### src/rtl/sensor_conditioner.sv
// ---------------------------------------------------------------------------
// sensor_conditioner
//
// Front end between the field sensor pins and the irrigation control core.
// Every raw input is brought into the clock domain by a two-flop
// synchronizer. Each input then has its own debounce filter. The three
// filtered water-level probes are also checked for a physically impossible
// pattern. A persistence-filtered fault flag reports that condition.
//
// Parameters
//   DEBOUNCE_CYCLES : consecutive mismatching cycles before a filtered value
//                     follows its synchronized input (2..65535)
//   FAULT_CYCLES    : consecutive invalid/valid level-pattern cycles before
//                     the fault sets/clears (1..65535)
//
// Ports
//   clock, reset                 : system clock, async active-high reset
//   *_raw (7)                    : raw probe, sensor and button pins
//   low/mid/high_water_level     : debounced level probes
//   earth/air_humidity,
//   low_temperature              : debounced environment sensors
//   selector                     : debounced mode button level
//   selector_pressed             : 1-cycle pulse on debounced button press
//   conflicting_values           : persistent level-probe inconsistency
//   sensor_update                : 1-cycle pulse when any of the six
//                                  debounced sensor outputs changes
// ---------------------------------------------------------------------------
module sensor_conditioner #(
    parameter int DEBOUNCE_CYCLES = 16,
    parameter int FAULT_CYCLES    = 8
) (
    input  logic clock,
    input  logic reset,
    input  logic low_water_level_raw,
    input  logic mid_water_level_raw,
    input  logic high_water_level_raw,
    input  logic earth_humidity_raw,
    input  logic air_humidity_raw,
    input  logic low_temperature_raw,
    input  logic selector_raw,
    output logic low_water_level,
    output logic mid_water_level,
    output logic high_water_level,
    output logic earth_humidity,
    output logic air_humidity,
    output logic low_temperature,
    output logic selector,
    output logic selector_pressed,
    output logic conflicting_values,
    output logic sensor_update
);

    localparam int NCH = 7;
    localparam int SEL = 6;   // channel index of the selector button
    localparam int CW  = $clog2(DEBOUNCE_CYCLES);
    // A single-cycle fault filter still needs a one-bit counter vector.
    localparam int FW  = (FAULT_CYCLES > 1) ? $clog2(FAULT_CYCLES) : 1;

    localparam logic [CW-1:0] CNT_LAST  = CW'(DEBOUNCE_CYCLES - 1);
    localparam logic [FW-1:0] FCNT_LAST = FW'(FAULT_CYCLES - 1);

    // Channel order: 0 low, 1 mid, 2 high, 3 earth, 4 air, 5 low_temp, 6 selector
    logic [NCH-1:0] w_raw;
    logic [NCH-1:0] r_sync1;
    logic [NCH-1:0] r_sync2;
    logic [NCH-1:0] w_filt;
    logic [NCH-1:0] w_flip;

    assign w_raw = {selector_raw, low_temperature_raw, air_humidity_raw,
                    earth_humidity_raw, high_water_level_raw,
                    mid_water_level_raw, low_water_level_raw};

    always_ff @(posedge clock or posedge reset) begin
        if (reset) begin
            r_sync1 <= '0;
            r_sync2 <= '0;
        end else begin
            r_sync1 <= w_raw;
            r_sync2 <= r_sync1;
        end
    end

    // -----------------------------------------------------------------------
    // Debounce channels
    // -----------------------------------------------------------------------
    genvar gi;
    generate
        for (gi = 0; gi < NCH; gi++) begin : g_chan
            logic [CW-1:0] r_cnt;
            logic          r_filt;

            always_ff @(posedge clock or posedge reset) begin
                if (reset) begin
                    r_cnt  <= '0;
                    r_filt <= 1'b0;
                end else if (r_sync2[gi] == r_filt) begin
                    // Any return to the filtered value restarts the run.
                    r_cnt <= '0;
                end else if (r_cnt == CNT_LAST) begin
                    r_filt <= r_sync2[gi];
                    r_cnt  <= '0;
                end else begin
                    r_cnt <= r_cnt + 1'b1;
                end
            end

            assign w_filt[gi] = r_filt;
            // High at the edge where this channel's filtered value toggles.
            assign w_flip[gi] = (r_sync2[gi] != r_filt) && (r_cnt == CNT_LAST);
        end
    endgenerate

    // -----------------------------------------------------------------------
    // Change pulses, valid in the same cycle as the new filtered values
    // -----------------------------------------------------------------------
    logic r_sensor_update;
    logic r_selector_pressed;

    always_ff @(posedge clock or posedge reset) begin
        if (reset) begin
            r_sensor_update    <= 1'b0;
            r_selector_pressed <= 1'b0;
        end else begin
            r_sensor_update    <= |w_flip[SEL-1:0];
            r_selector_pressed <= w_flip[SEL] & ~w_filt[SEL];
        end
    end

    // -----------------------------------------------------------------------
    // Water-level consistency fault
    // -----------------------------------------------------------------------
    typedef enum logic {
        ST_OK    = 1'b0,
        ST_FAULT = 1'b1
    } state_t;

    state_t        r_state;
    state_t        w_state_next;
    logic [FW-1:0] r_fcnt;
    logic [FW-1:0] w_fcnt_next;
    logic          w_invalid;
    logic          w_against;

    // Water above a probe with a dry probe beneath it cannot happen.
    assign w_invalid = (w_filt[2] & ~w_filt[1]) | (w_filt[1] & ~w_filt[0]);

    always_ff @(posedge clock or posedge reset) begin
        if (reset) begin
            r_state <= ST_OK;
            r_fcnt  <= '0;
        end else begin
            r_state <= w_state_next;
            r_fcnt  <= w_fcnt_next;
        end
    end

    always_comb begin
        w_state_next = r_state;
        w_fcnt_next  = r_fcnt;
        // The counter tracks evidence against the current state: invalid
        // cycles while OK, valid cycles while FAULT.
        w_against = (r_state == ST_OK) ? w_invalid : ~w_invalid;
        if (w_against) begin
            if (r_fcnt == FCNT_LAST) begin
                w_state_next = (r_state == ST_OK) ? ST_FAULT : ST_OK;
                w_fcnt_next  = '0;
            end else begin
                w_fcnt_next = r_fcnt + 1'b1;
            end
        end else begin
            w_fcnt_next = '0;
        end
    end

    // -----------------------------------------------------------------------
    // Outputs
    // -----------------------------------------------------------------------
    assign low_water_level    = w_filt[0];
    assign mid_water_level    = w_filt[1];
    assign high_water_level   = w_filt[2];
    assign earth_humidity     = w_filt[3];
    assign air_humidity       = w_filt[4];
    assign low_temperature    = w_filt[5];
    assign selector           = w_filt[SEL];
    assign selector_pressed   = r_selector_pressed;
    assign sensor_update      = r_sensor_update;
    assign conflicting_values = (r_state == ST_FAULT);

endmodule

### config.mk
export PLATFORM = asap7
export DESIGN_NAME = sensor_conditioner
export DESIGN_NICKNAME = d
export VERILOG_FILES = /design/src/rtl/sensor_conditioner.sv
export SDC_FILE = /design/constraint.sdc
export NUM_CORES = 1
export LEC_CHECK = 0
export ABC_AREA = 1
export BUFFER_PORTS_ARGS = -buffer_cell BUFx4_ASAP7_75t_R
export CAP_MARGIN = 20
export CORE_ASPECT_RATIO = 2
export CORE_MARGIN = 0.5
export CORE_UTILIZATION = 64
export CORNER = BC
export DETAILED_ROUTE_END_ITERATION = 6
export GPL_TIMING_DRIVEN = 0
export PLACE_DENSITY_LB_ADDON = 0.1
export SYNTH_ARGS = -nofsm -noshare
export SYNTH_HDL_FRONTEND = slang
export SYNTH_SLANG_ARGS = --single-unit
export TNS_END_PERCENT = 30
### constraint.sdc
# times in ps, capacitances in fF
create_clock -name clock -period 370 [get_ports clock]
set_input_delay 37 -clock clock [delete_from_list [all_inputs] [get_ports clock]]
set_output_delay 37 -clock clock [all_outputs]
set_load 5 [all_outputs]
# Word-level counts from Yosys, hierarchy flattened
# Cells that the tools add are included.
[word_totals]
elab_cells = 99
out_inout_bits = 10
in_bits = 9
reg_bits = 55
[op_classes]
n_eq_ne = 22
bitwise_logic = 15
add_sub_neg = 8
mux = 18
n_reduce_logical = 16
[ops]
columns = ["op", "count"]
rows = [
  ["$mux 4", 14],
  ["$add 4x1->4 const B", 7],
  ["$eq 4x4->1 const B", 7],
  ["$reduce_and 2->1", 8],
  ["$not 1->1", 11],
  ["$eq 1x1->1", 7],
  ["$logic_and 1x1->1", 7],
  ["$ne 1x1->1", 7],
  ["$mux 3", 2],
  ["$reduce_or 6->1", 1],
  ["$add 3x1->3 const B", 1],
  ["$and 1x1->1", 3],
  ["$eq 3x3->1 const B", 1],
  ["$mux 1", 2],
  ["$or 1x1->1", 1],
]

# Logic depth before layout (Yosys ltp)
# Gate-level depths: netlist of the first run.
[logic_depth]
ltp_word = 6
depth_mapped = 5
mapped_depth_nobuf = 5

# Worst setup path before layout of the first run
# No wires, ideal clock.
[synth_path]
kind = "register to register"
start = "reg g_chan[2].r_cnt[0]"
end = "reg g_chan[2].r_cnt[3]"
path_stages_with_launch = 6
synth_period_minus_slack_ps = 127.3
setup_time_ps = 14.9
path_buffers = 0
t_required_ps = 355.1
slack_ps = 242.7
t_arrival_ps = 112.5
path_cell_list = "DFFASRHQNx1 > NOR2x2 > INVx2 > OR2x2 > NAND2x1 > AND3x1"
[synth_via]
elab_chain_cells = 3
elab_cells_between_ends = 4
cone_classes = "add/sub: 1; eq/ne: 1; mux: 2"
[synth_rtl]
columns = ["item", "line", "rtl"]
rows = [
  ["start, declared", "89", "logic [CW-1:0] r_cnt;"],
  ["start signal, assigned", "103", "r_cnt <= r_cnt + 1'b1;"],
  ["$add 4x1->4 / $eq 4x4->1 (equally long branches)", "103, 99", ""],
  ["$mux 4 (*)", "99", "end else if (r_cnt == CNT_LAST) begin"],
  ["$mux 4 (*)", "96", "end else if (r_sync2[gi] == r_filt) begin"],
]
# Every way passes the cells marked *; elsewhere a longest branch is shown, timed or not.
# A chain may end at the register's enable or synchronous reset.

# Worst setup path in the final report of the first run
[layout_path]
start = "reg g_chan[1].r_filt, in the netlist mid_water_level"
end = "out mid_water_level"
[layout_lines]
columns = ["item", "line", "rtl"]
rows = [
  ["start, declared", "90", "logic r_filt;"],
  ["start signal, assigned", "100", "r_filt <= r_sync2[gi];"],
  ["end, declared", "42", "output logic mid_water_level,"],
]
# No word-level cell between the ends.

==> results.sh, run 1 <==
export IMPL_cts_resized_gates=0
export IMPL_start_util_pct=65.20
export IMPL_synth_top_area_cell="DFFASRHQNx1"
export IMPL_ctsRootBufferMaster="BUFx2"
export IMPL_p_per_area_nw_per_um2=7598
export IMPL_worstPathMaxFanout=4
export IMPL_crit_arrival_ps=139
export IMPL_worstSetupPathType="reg2out"
export IMPL_wl_per_cell_um=1.178
export IMPL_grt_max_degree=23
export IMPL_io_pins=19
export IMPL_portBuffers=18
export IMPL_die_x_um=6.150
export IMPL_min_period_ps=176.4
export IMPL_startpoint_type="register"
export IMPL_gr_total_overflow=0
export IMPL_finClkSkew_ps=4.138
export IMPL_vdd_ir_drop_max_v=0.004250
export IMPL_dieHeight_um=11.30
export IMPL_cts_sinks=55
export IMPL_dieArea_um2=69.50
export IMPL_htreeDepth=2
export IMPL_dp_hpwl_um=344.3
export IMPL_worstPathRequired_ps=333
export IMPL_endpoint_kind="output port"
export IMPL_grt_first_pass_wirelength_um=776
export IMPL_wl_m4_um=27
export IMPL_final_antenna_net_count=0
export IMPL_slew_violations=0
export IMPL_power_leakage_nw=18.08
export IMPL_hold_viol=0
export IMPL_rows=38
export IMPL_layout_setup_ws_ps=193.6
export IMPL_whs_ps=5.709
export IMPL_core_area_um2=52.08
export IMPL_synth_cell_types=20
export IMPL_fin_tns_setup_ps=0
export IMPL_tightest_slew_ps=112.3
export IMPL_postCtsSetupBuffers=0
export IMPL_rsz0062_at_grt="no"
export IMPL_pre_cts_slack_ps=227.5
export IMPL_layout_nets=309
export IMPL_num_vias=1899
export IMPL_max_cap_violations=0
export IMPL_fmax_mhz=5669
export IMPL_syn_to_final_growth_pct=24.43
export IMPL_route_detailed_drc=0
export IMPL_status="complete, no violations"
export IMPL_drt_m2_wl_um=150
export IMPL_slew_headroom_pct=64.91
export IMPL_fin_cells=377
export IMPL_seq_area_frac_synth_pct=61.40
export IMPL_yosys_register_bits=55
export IMPL_synthCells=212
export IMPL_clockBufferDepth=2
export IMPL_clkTransAtPathRegs_ps=34
export IMPL_synth_top_area_share_pct=61.40
export IMPL_place_inst=362
export IMPL_totalPowerFinal_w=0.0003210
export IMPL_diodes=0
export IMPL_yosys_warnings=1
export IMPL_synth_area_per_cell_um2=0.1602
export IMPL_syn_cell_area_um2=33.96
export IMPL_layout_drive_gt1_share_pct=21.26
export IMPL_place_congestion=0.5103
export IMPL_hp_class="in2reg"
export IMPL_grt_usage_pct=9.213
export IMPL_fin_crit_sh_pct=47.68
export IMPL_numCtsBuffers=5
export IMPL_cts_tree="done"
export IMPL_wl_um=444
export IMPL_grt_pass1_vias=1921
export IMPL_yosys_top_cells_area="DFFASRHQNx1, NOR2x1, NAND2x1"
export IMPL_m3_length_um=253
export IMPL_drt_initial_drc_count=33
export IMPL_drt_vias_per_instance=5.037
export IMPL_clk_latency_ps=43
export IMPL_setup_viol=0
export IMPL_drt_pass1_iterations=2
-- logic make-up (layout without fill, tap and decap cells) --
family / Yosys count / count (layout) / synth area share (%)
and+or+nand+nor: 87 / 87 / 23.36
xor gates and xnor gates: 9 / 9 / 4.294
buffers and inverters: 42 / 77 / 5.539
DFF: 55 / 55 / 61.40
other: 1 / 55 / 0.1288
AOI/OAI and AO/OA: 18 / 18 / 5.281
-- repair_timing --
item                                    in CTS  in global routing
hold endpoints to repair                     7                  0
endpoints found under the setup margin       0                  0
hold buffers                                 7                  0
-- stage by stage --
stage,util [%],cell area [um2]
6_report,81.13,42.25
5_1_grt,81.13,42.25
4_1_cts,81.13,42.25
3_5_place_dp,78.53,40.90
2_1_floorplan,-,36.32
3_3_place_gp,77.52,40.37
-- routing by layer --
layer	up-vias	GRT usage [%]	part of all wire [%]
M3	75	19.61	57
M4	19	3.091	6.1
M1	755	-	-
M6	0	0	0
M7	-	0	0
M2	1050	18.89	34
M5	0	3.722	2.9
-- cell usage after synthesis --
cell type	count
DFFASRHQNx1	55
OAI21x1	1
NAND2x1	25
NAND3x1	2
NOR2x1	26
AND3x1	20
OA21x2	4
XNOR2x2	7
TIEHIx1	1
AND2x2	7
AO21x1	10
XOR2x2	1
OR3x1	1
INVx2	3
NOR2x2	3
XNOR2x1	1
INVx1	39
AO21x2	1
OAI22x1	2
OR2x2	3
-- cell usage in the layout, fill, tap and decap left out, types with 2 or more instances in the layout --
master       synthesis  routed
NAND3x1              2       2
INVx1               39      39
BUFx2                0      12
DFFASRHQNx1         55      55
BUFx4                0      18
NAND2x1             25      25
TIEHIx1              1      55
AND3x1              20      20
XNOR2x2              7       7
INVx2                3       3
AO21x1              10      10
NOR2x2               3       3
OAI22x1              2       2
OR2x2                3       3
AND2x2               7       7
BUFx12f              0       2
OA21x2               4       4
NOR2x1              26      26
-- where the power goes --
group	switching [W]	total, W	internal (W)
combinational	0.0000214	0.0000378	0.0000164
sequential	0.00000841	0.000165	0.000156
clock	0.0000676	0.000118	0.0000508
-- sequential cells by signal (all words and copies together), names as in the netlist, 3 cells and up --
signal,flops
g_chan.r_cnt,28
r_fcnt,3
r_sync1,7
r_sync2,7
-- worst max-delay path: stages (launching register included) --
cell	delay, ps
DFFASRHQNx1	57
INVx1	14
BUFx4	24
-- cell type report --
type | count | area, um2
flip-flops and latches | 55 | 20.85
multi-input cells | 114 | 11.18
fillers | 233 | 9.827
repair buffers | 27 | 2.872
tie cells | 55 | 2.406
well taps | 76 | 2.216
inverters | 42 | 1.881
clock buffers | 7 | 0.7727
clock inverters | 1 | 0.07290
-- worst paths after layout --
check / depth (start not counted) / slack, ps / endpoint / startpoint
setup / recovery: 2 / 194 / mid_water_level / mid_water_level
hold / removal: 2 / 6 / r_sync1[0] / low_water_level_raw
setup reg to reg: 5 / 229 / g_chan[2].r_cnt[3] / g_chan[2].r_cnt[0]
hold reg to reg: 1 / 32 / r_sync2[4] / r_sync1[4]
max in group asynchronous: 4 / 275 / air_humidity / reset
min in group asynchronous: 2 / 19 / selector / reset
Power figures use the tool's default switching activity.
==> run 2: changes to the inputs <==
- CORE_UTILIZATION: 64 -> 59
- clock period: 370 -> 180 ps (I/O delays scaled with it)
==> run 2 against run 1 <==
  * Die area rose by 7.4%
  * Global-route usage fell by 0.98 points
  * Clock power rose by 97%
  * Flip-flop and latch count did not move
  * Register-to-register slack got worse by 190 ps
  * Utilization fell by 3.6 points
  * Power rose by 100%
  * Clock skew fell by 0.075 ps
  * Critical path type unchanged
  * Critical endpoint unchanged
  * Highest routed layer unchanged
==> results.sh, run 2 (same netlist as run 1, synthesis figures left out) <==
export IMPL_status="complete, no violations"
export IMPL_crit_chain="INVx1 -> BUFx4"
export IMPL_clk_latency_ps=43
export IMPL_startpoint_type="register"
export IMPL_place_congestion=0.5154
export IMPL_finClkSkew_ps=4.063
export IMPL_fin_tns_setup_ps=0
export IMPL_gr_total_overflow=0
export IMPL_max_cap_violations=0
export IMPL_numCtsBuffers=5
export IMPL_diodes=0
export IMPL_io_pins=19
export IMPL_p_per_area_nw_per_um2=15170
export IMPL_route_detailed_drc=0
export IMPL_totalPowerFinal_w=0.0006557
export IMPL_htreeDepth=2
export IMPL_reg_top3="g_chan.r_cnt x28, r_sync1 x7, r_sync2 x7"
export IMPL_slew_headroom_pct=59.03
export IMPL_min_period_ps=157.2
export IMPL_critPathLaunch="mid_water_level"
export IMPL_die_x_um=6.364
export IMPL_core_area_um2=55.72
export IMPL_syn_to_final_growth_pct=27.31
export IMPL_layout_nets=323
export IMPL_wl_per_cell_um=1.112
export IMPL_cts_tree="done"
export IMPL_r2r_start="g_chan[2].r_cnt[0]"
export IMPL_final_cell_mix="DFFASRHQNx1, TIEHIx1, INVx1"
export IMPL_grt_pass1_vias=1959
export IMPL_drt_pass1_iterations=2
export IMPL_ctsRootBufferMaster="BUFx2"
export IMPL_cts_sinks=55
export IMPL_drt_vias_per_instance=4.962
export IMPL_hold_viol=0
export IMPL_hp_class="in2async"
export IMPL_start_util_pct=60.94
export IMPL_grt_max_degree=21
export IMPL_worstSetupPathType="reg2out"
export IMPL_dieArea_um2=74.64
export IMPL_fmax_mhz=6360
export IMPL_worstPathMaxFanout=4
export IMPL_place_area_um2=40.93
export IMPL_grt_usage_pct=8.235
export IMPL_final_antenna_net_count=0
export IMPL_num_vias=1950
export IMPL_endpoint_kind="output port"
export IMPL_grt_first_pass_wirelength_um=794
export IMPL_fin_crit_sh_pct=87.35
export IMPL_crit_arrival_ps=139
export IMPL_slowest_delay_ps=58
export IMPL_wl_um=437
export IMPL_setup_viol=0
export IMPL_dp_hpwl_um=325.4
export IMPL_power_leakage_nw=18.59
export IMPL_cp_slowest_cell="DFFASRHQNx1"
export IMPL_largest_reg_flops=28
export IMPL_regMostFlops="g_chan.r_cnt"
export IMPL_dieHeight_um=11.73
export IMPL_rsz0062_at_grt="no"
export IMPL_tightest_slew_ps=131.1
export IMPL_vdd_ir_drop_max_v=0.009758
export IMPL_drt_initial_drc_count=23
export IMPL_portBuffers=18
export IMPL_clkTransAtPathRegs_ps=36
export IMPL_slew_violations=0
export IMPL_rows=39
export IMPL_postLayoutCellArea_um2=43.23
export IMPL_clockBufferDepth=2
export IMPL_layout_drive_gt1_share_pct=24.76
export IMPL_worstPathRequired_ps=162
==> run 2: cell type report <==
cell class              instances  area, um2
inverters                      42      1.881
repair buffers                 41      3.864
fillers                       281      12.50
multi-input cells             114      11.18
flip-flops and latches         55      20.85
clock buffers                   6     0.5978
clock inverters                 2     0.1750
well taps                      78      2.274
tie cells                      55      2.406
==> run 2: path summary, 6_finish.rpt <==
kind,to,slack (ps),cells past startpoint
min in group clock,r_sync1[2],11,4
min reg2reg,r_sync2[5],31,1
min,r_sync2[5],6,2
max reg2reg,g_chan[2].r_cnt[3],40,5
max in group asynchronous,r_fcnt[0],91,4
max,mid_water_level,23,2
==> run 2: layer usage <==
layer / share of wire (%) / routed length [um] / global-route usage [%]
M2: 35 / 151 / 15.96
M4: 4.3 / 19 / 2.394
M7: 0 / 0 / 0
M5: 2.7 / 12 / 3.378
M3: 58 / 253 / 18.45
M6: 0 / 0 / 0
==> run 2: repair_timing <==
item | 4_1_cts | 5_1_grt
hold buffers | 21 | 0
resized for setup | 0 | 0
endpoints found under the hold margin | 7 | 0
setup buffers | 0 | 0
==> run 2: per-stage QoR <==
stage / utilization [%] / hold WS (ps) / setup WS (ps) / cells
after global routing: 77.58 / 5.473 / 14.09 / 393
after detailed placement: 73.44 / 24.27 / 42.54 / 364
after CTS: 77.58 / 4.188 / 21.39 / 393
final: 77.58 / 5.756 / 22.78 / 393
after global placement: 72.55 / 24.23 / 27.46 / 362
after floorplan: - / 8.028 / 52.68 / 266
==> run 2: report_power, final <==
group,internal (W),total [W],switching [W]
logic,0.0000386,0.0000840,0.0000454
clock network,0.0000850,0.000233,0.000148
registers,0.000322,0.000339,0.0000172
==> run 2: worst max-delay path: cells and delay by family, from the launching register on <==
kind	cells	cell delay, ps
flops	1	58
buf+inv	2	37
==> run 3: changes to the inputs <==
- CELL_PAD_IN_SITES_DETAIL_PLACEMENT: not set -> 1
- CELL_PAD_IN_SITES_GLOBAL_PLACEMENT: not set -> 2
- CORE_MARGIN: 0.5 -> not set
- CORE_UTILIZATION: 59 -> 42
==> run 3 against run 2 <==
  * Maximum frequency is 2.4% higher
  * Clock-buffer cell count is 2 higher
  * Clock power is 9.9% higher
  * Final cell count is 3.6% higher
  * Power is 3.6% higher
  * Via count is 1.2% lower
  * Setup slack better by 3.7 ps
  * Critical endpoint unchanged
  * Highest routed layer unchanged
==> results.sh, run 3 (same netlist as run 1, synthesis figures left out) <==
export IMPL_slew_violations=0
export IMPL_io_pins=19
export IMPL_wl_um=507
export IMPL_worstSetupPathType="reg2out"
export IMPL_p_per_area_nw_per_um2=15510
export IMPL_htreeDepth=2
export IMPL_grt_max_degree=23
export IMPL_syn_to_final_growth_pct=29.02
export IMPL_worstPathMaxFanout=4
export IMPL_wl_per_cell_um=1.246
export IMPL_ctsRootBufferMaster="BUFx4"
export IMPL_diodes=0
export IMPL_layout_drive_gt1_share_pct=24.76
export IMPL_vdd_ir_drop_max_v=0.003454
export IMPL_ff2ff_setup_slack_ps=44
export IMPL_die_x_um=8.358
export IMPL_place_congestion=0.4946
export IMPL_regMostFlops="g_chan.r_cnt"
export IMPL_finClkSkew_ps=2.866
export IMPL_layout_nets=323
export IMPL_slew_headroom_pct=64.88
export IMPL_clk_latency_ps=44
export IMPL_cts_tree="done"
export IMPL_drt_pass1_iterations=2
export IMPL_grt_pass1_vias=2142
export IMPL_layout_setup_ws_ps=26.44
export IMPL_fin_crit_sh_pct=85.31
export IMPL_dieHeight_um=14.72
export IMPL_totalPowerFinal_w=0.0006794
export IMPL_endpoint_kind="output port"
export IMPL_route_detailed_drc=0
export IMPL_rsz0062_at_grt="no"
export IMPL_fmax_mhz=6512
export IMPL_drt_initial_drc_count=35
export IMPL_portBuffers=18
export IMPL_rows=46
export IMPL_power_leakage_nw=18.77
export IMPL_dieArea_um2=123.0
export IMPL_final_util_pct=55.83
export IMPL_startpoint_type="register"
export IMPL_fin_tns_setup_ps=0
export IMPL_gr_total_overflow=0
export IMPL_min_period_ps=153.6
export IMPL_numCtsBuffers=5
export IMPL_worstPathRequired_ps=162
export IMPL_reg_top3="g_chan.r_cnt x28, r_sync1 x7, r_sync2 x7"
export IMPL_status="complete, no violations"
export IMPL_cts_sinks=55
export IMPL_tightest_slew_ps=112.4
export IMPL_start_util_pct=43.27
export IMPL_grt_usage_pct=5.762
export IMPL_drt_vias_per_instance=4.732
export IMPL_max_cap_violations=0
export IMPL_dp_hpwl_um=372.6
export IMPL_final_cell_mix="DFFASRHQNx1, TIEHIx1, INVx1"
export IMPL_clkTransAtPathRegs_ps=21
export IMPL_num_vias=1926
export IMPL_core_area_um2=78.47
export IMPL_crit_arrival_ps=136
export IMPL_grt_first_pass_wirelength_um=899
export IMPL_clockBufferDepth=2
export IMPL_setup_viol=0
export IMPL_largest_reg_flops=28
export IMPL_final_antenna_net_count=0
export IMPL_hold_viol=0
export IMPL_cts_resized_gates=0
export IMPL_hp_class="in2async"
export IMPL_pre_cts_slack_ps=47.25
## run 3: cell types whose count changed in the layout (fill, tap and decap cells not counted)
cell / delta
BUFx12f: -1
BUFx16f: +1
BUFx2: -3
BUFx4: +5
INVx3: -1
INVx5: -1
## run 3: worst max-delay path, stage by stage (launching register included)
cell and delay (ps):
DFFASRHQNx1 54, INVx1 14, BUFx4 23
## run 3: worst paths after layout
check                                   start                  to  depth (start not counted)
max                           mid_water_level     mid_water_level                          2
min                                     reset          r_sync1[5]                          2
max reg2reg                g_chan[4].r_cnt[0]       sensor_update                          5
min reg2reg                        r_sync1[1]          r_sync2[1]                          1
max in group asynchronous               reset  g_chan[6].r_cnt[1]                          3
min in group clock           air_humidity_raw          r_sync1[4]                          4
## run 3: timing repair
action | 4_1_cts | 5_1_grt
hold buffers | 21 | 0
hold endpoints to repair | 7 | 0
setup buffers | 0 | 0
## run 3: where the power goes
| group | internal, W | total [W] | switching [W] |
|---|---|---|---|
| logic | 0.0000393 | 0.0000849 | 0.0000456 |
| registers | 0.000322 | 0.000339 | 0.0000174 |
| clock network | 0.000119 | 0.000256 | 0.000137 |
| total | 0.000480 | 0.000679 | 0.000200 |
## run 3: layout make-up
cell class	instances	area, um2
clock buffer	8	0.8894
multi-input combinational	114	11.18
timing repair buffer	41	3.922
tap	92	2.683
sequential	55	20.85
inverter	42	1.881
fill	543	34.66
tie	55	2.406
## run 3: metrics by stage
step,cell area [um2],cells,hold slack (ps)
after floorplan,36.32,266,8.028
after global placement,40.84,376,24.25
after detailed placement,41.39,378,24.29
after CTS,43.81,407,1.998
after global routing,43.81,407,3.815
final,43.81,407,1.807
## run 3: routing by layer
| metal | global-route usage, % | vias up | wire length, um |
|---|---|---|---|
| M1 | - | 782 | - |
| M2 | 10.16 | 1088 | 170 |
| M3 | 13.22 | 45 | 294 |
| M4 | 2.238 | 11 | 28 |
| M5 | 2.315 | 0 | 13 |
| M6 | 0 | 0 | 0 |
| M7 | 0 | - | 0 |
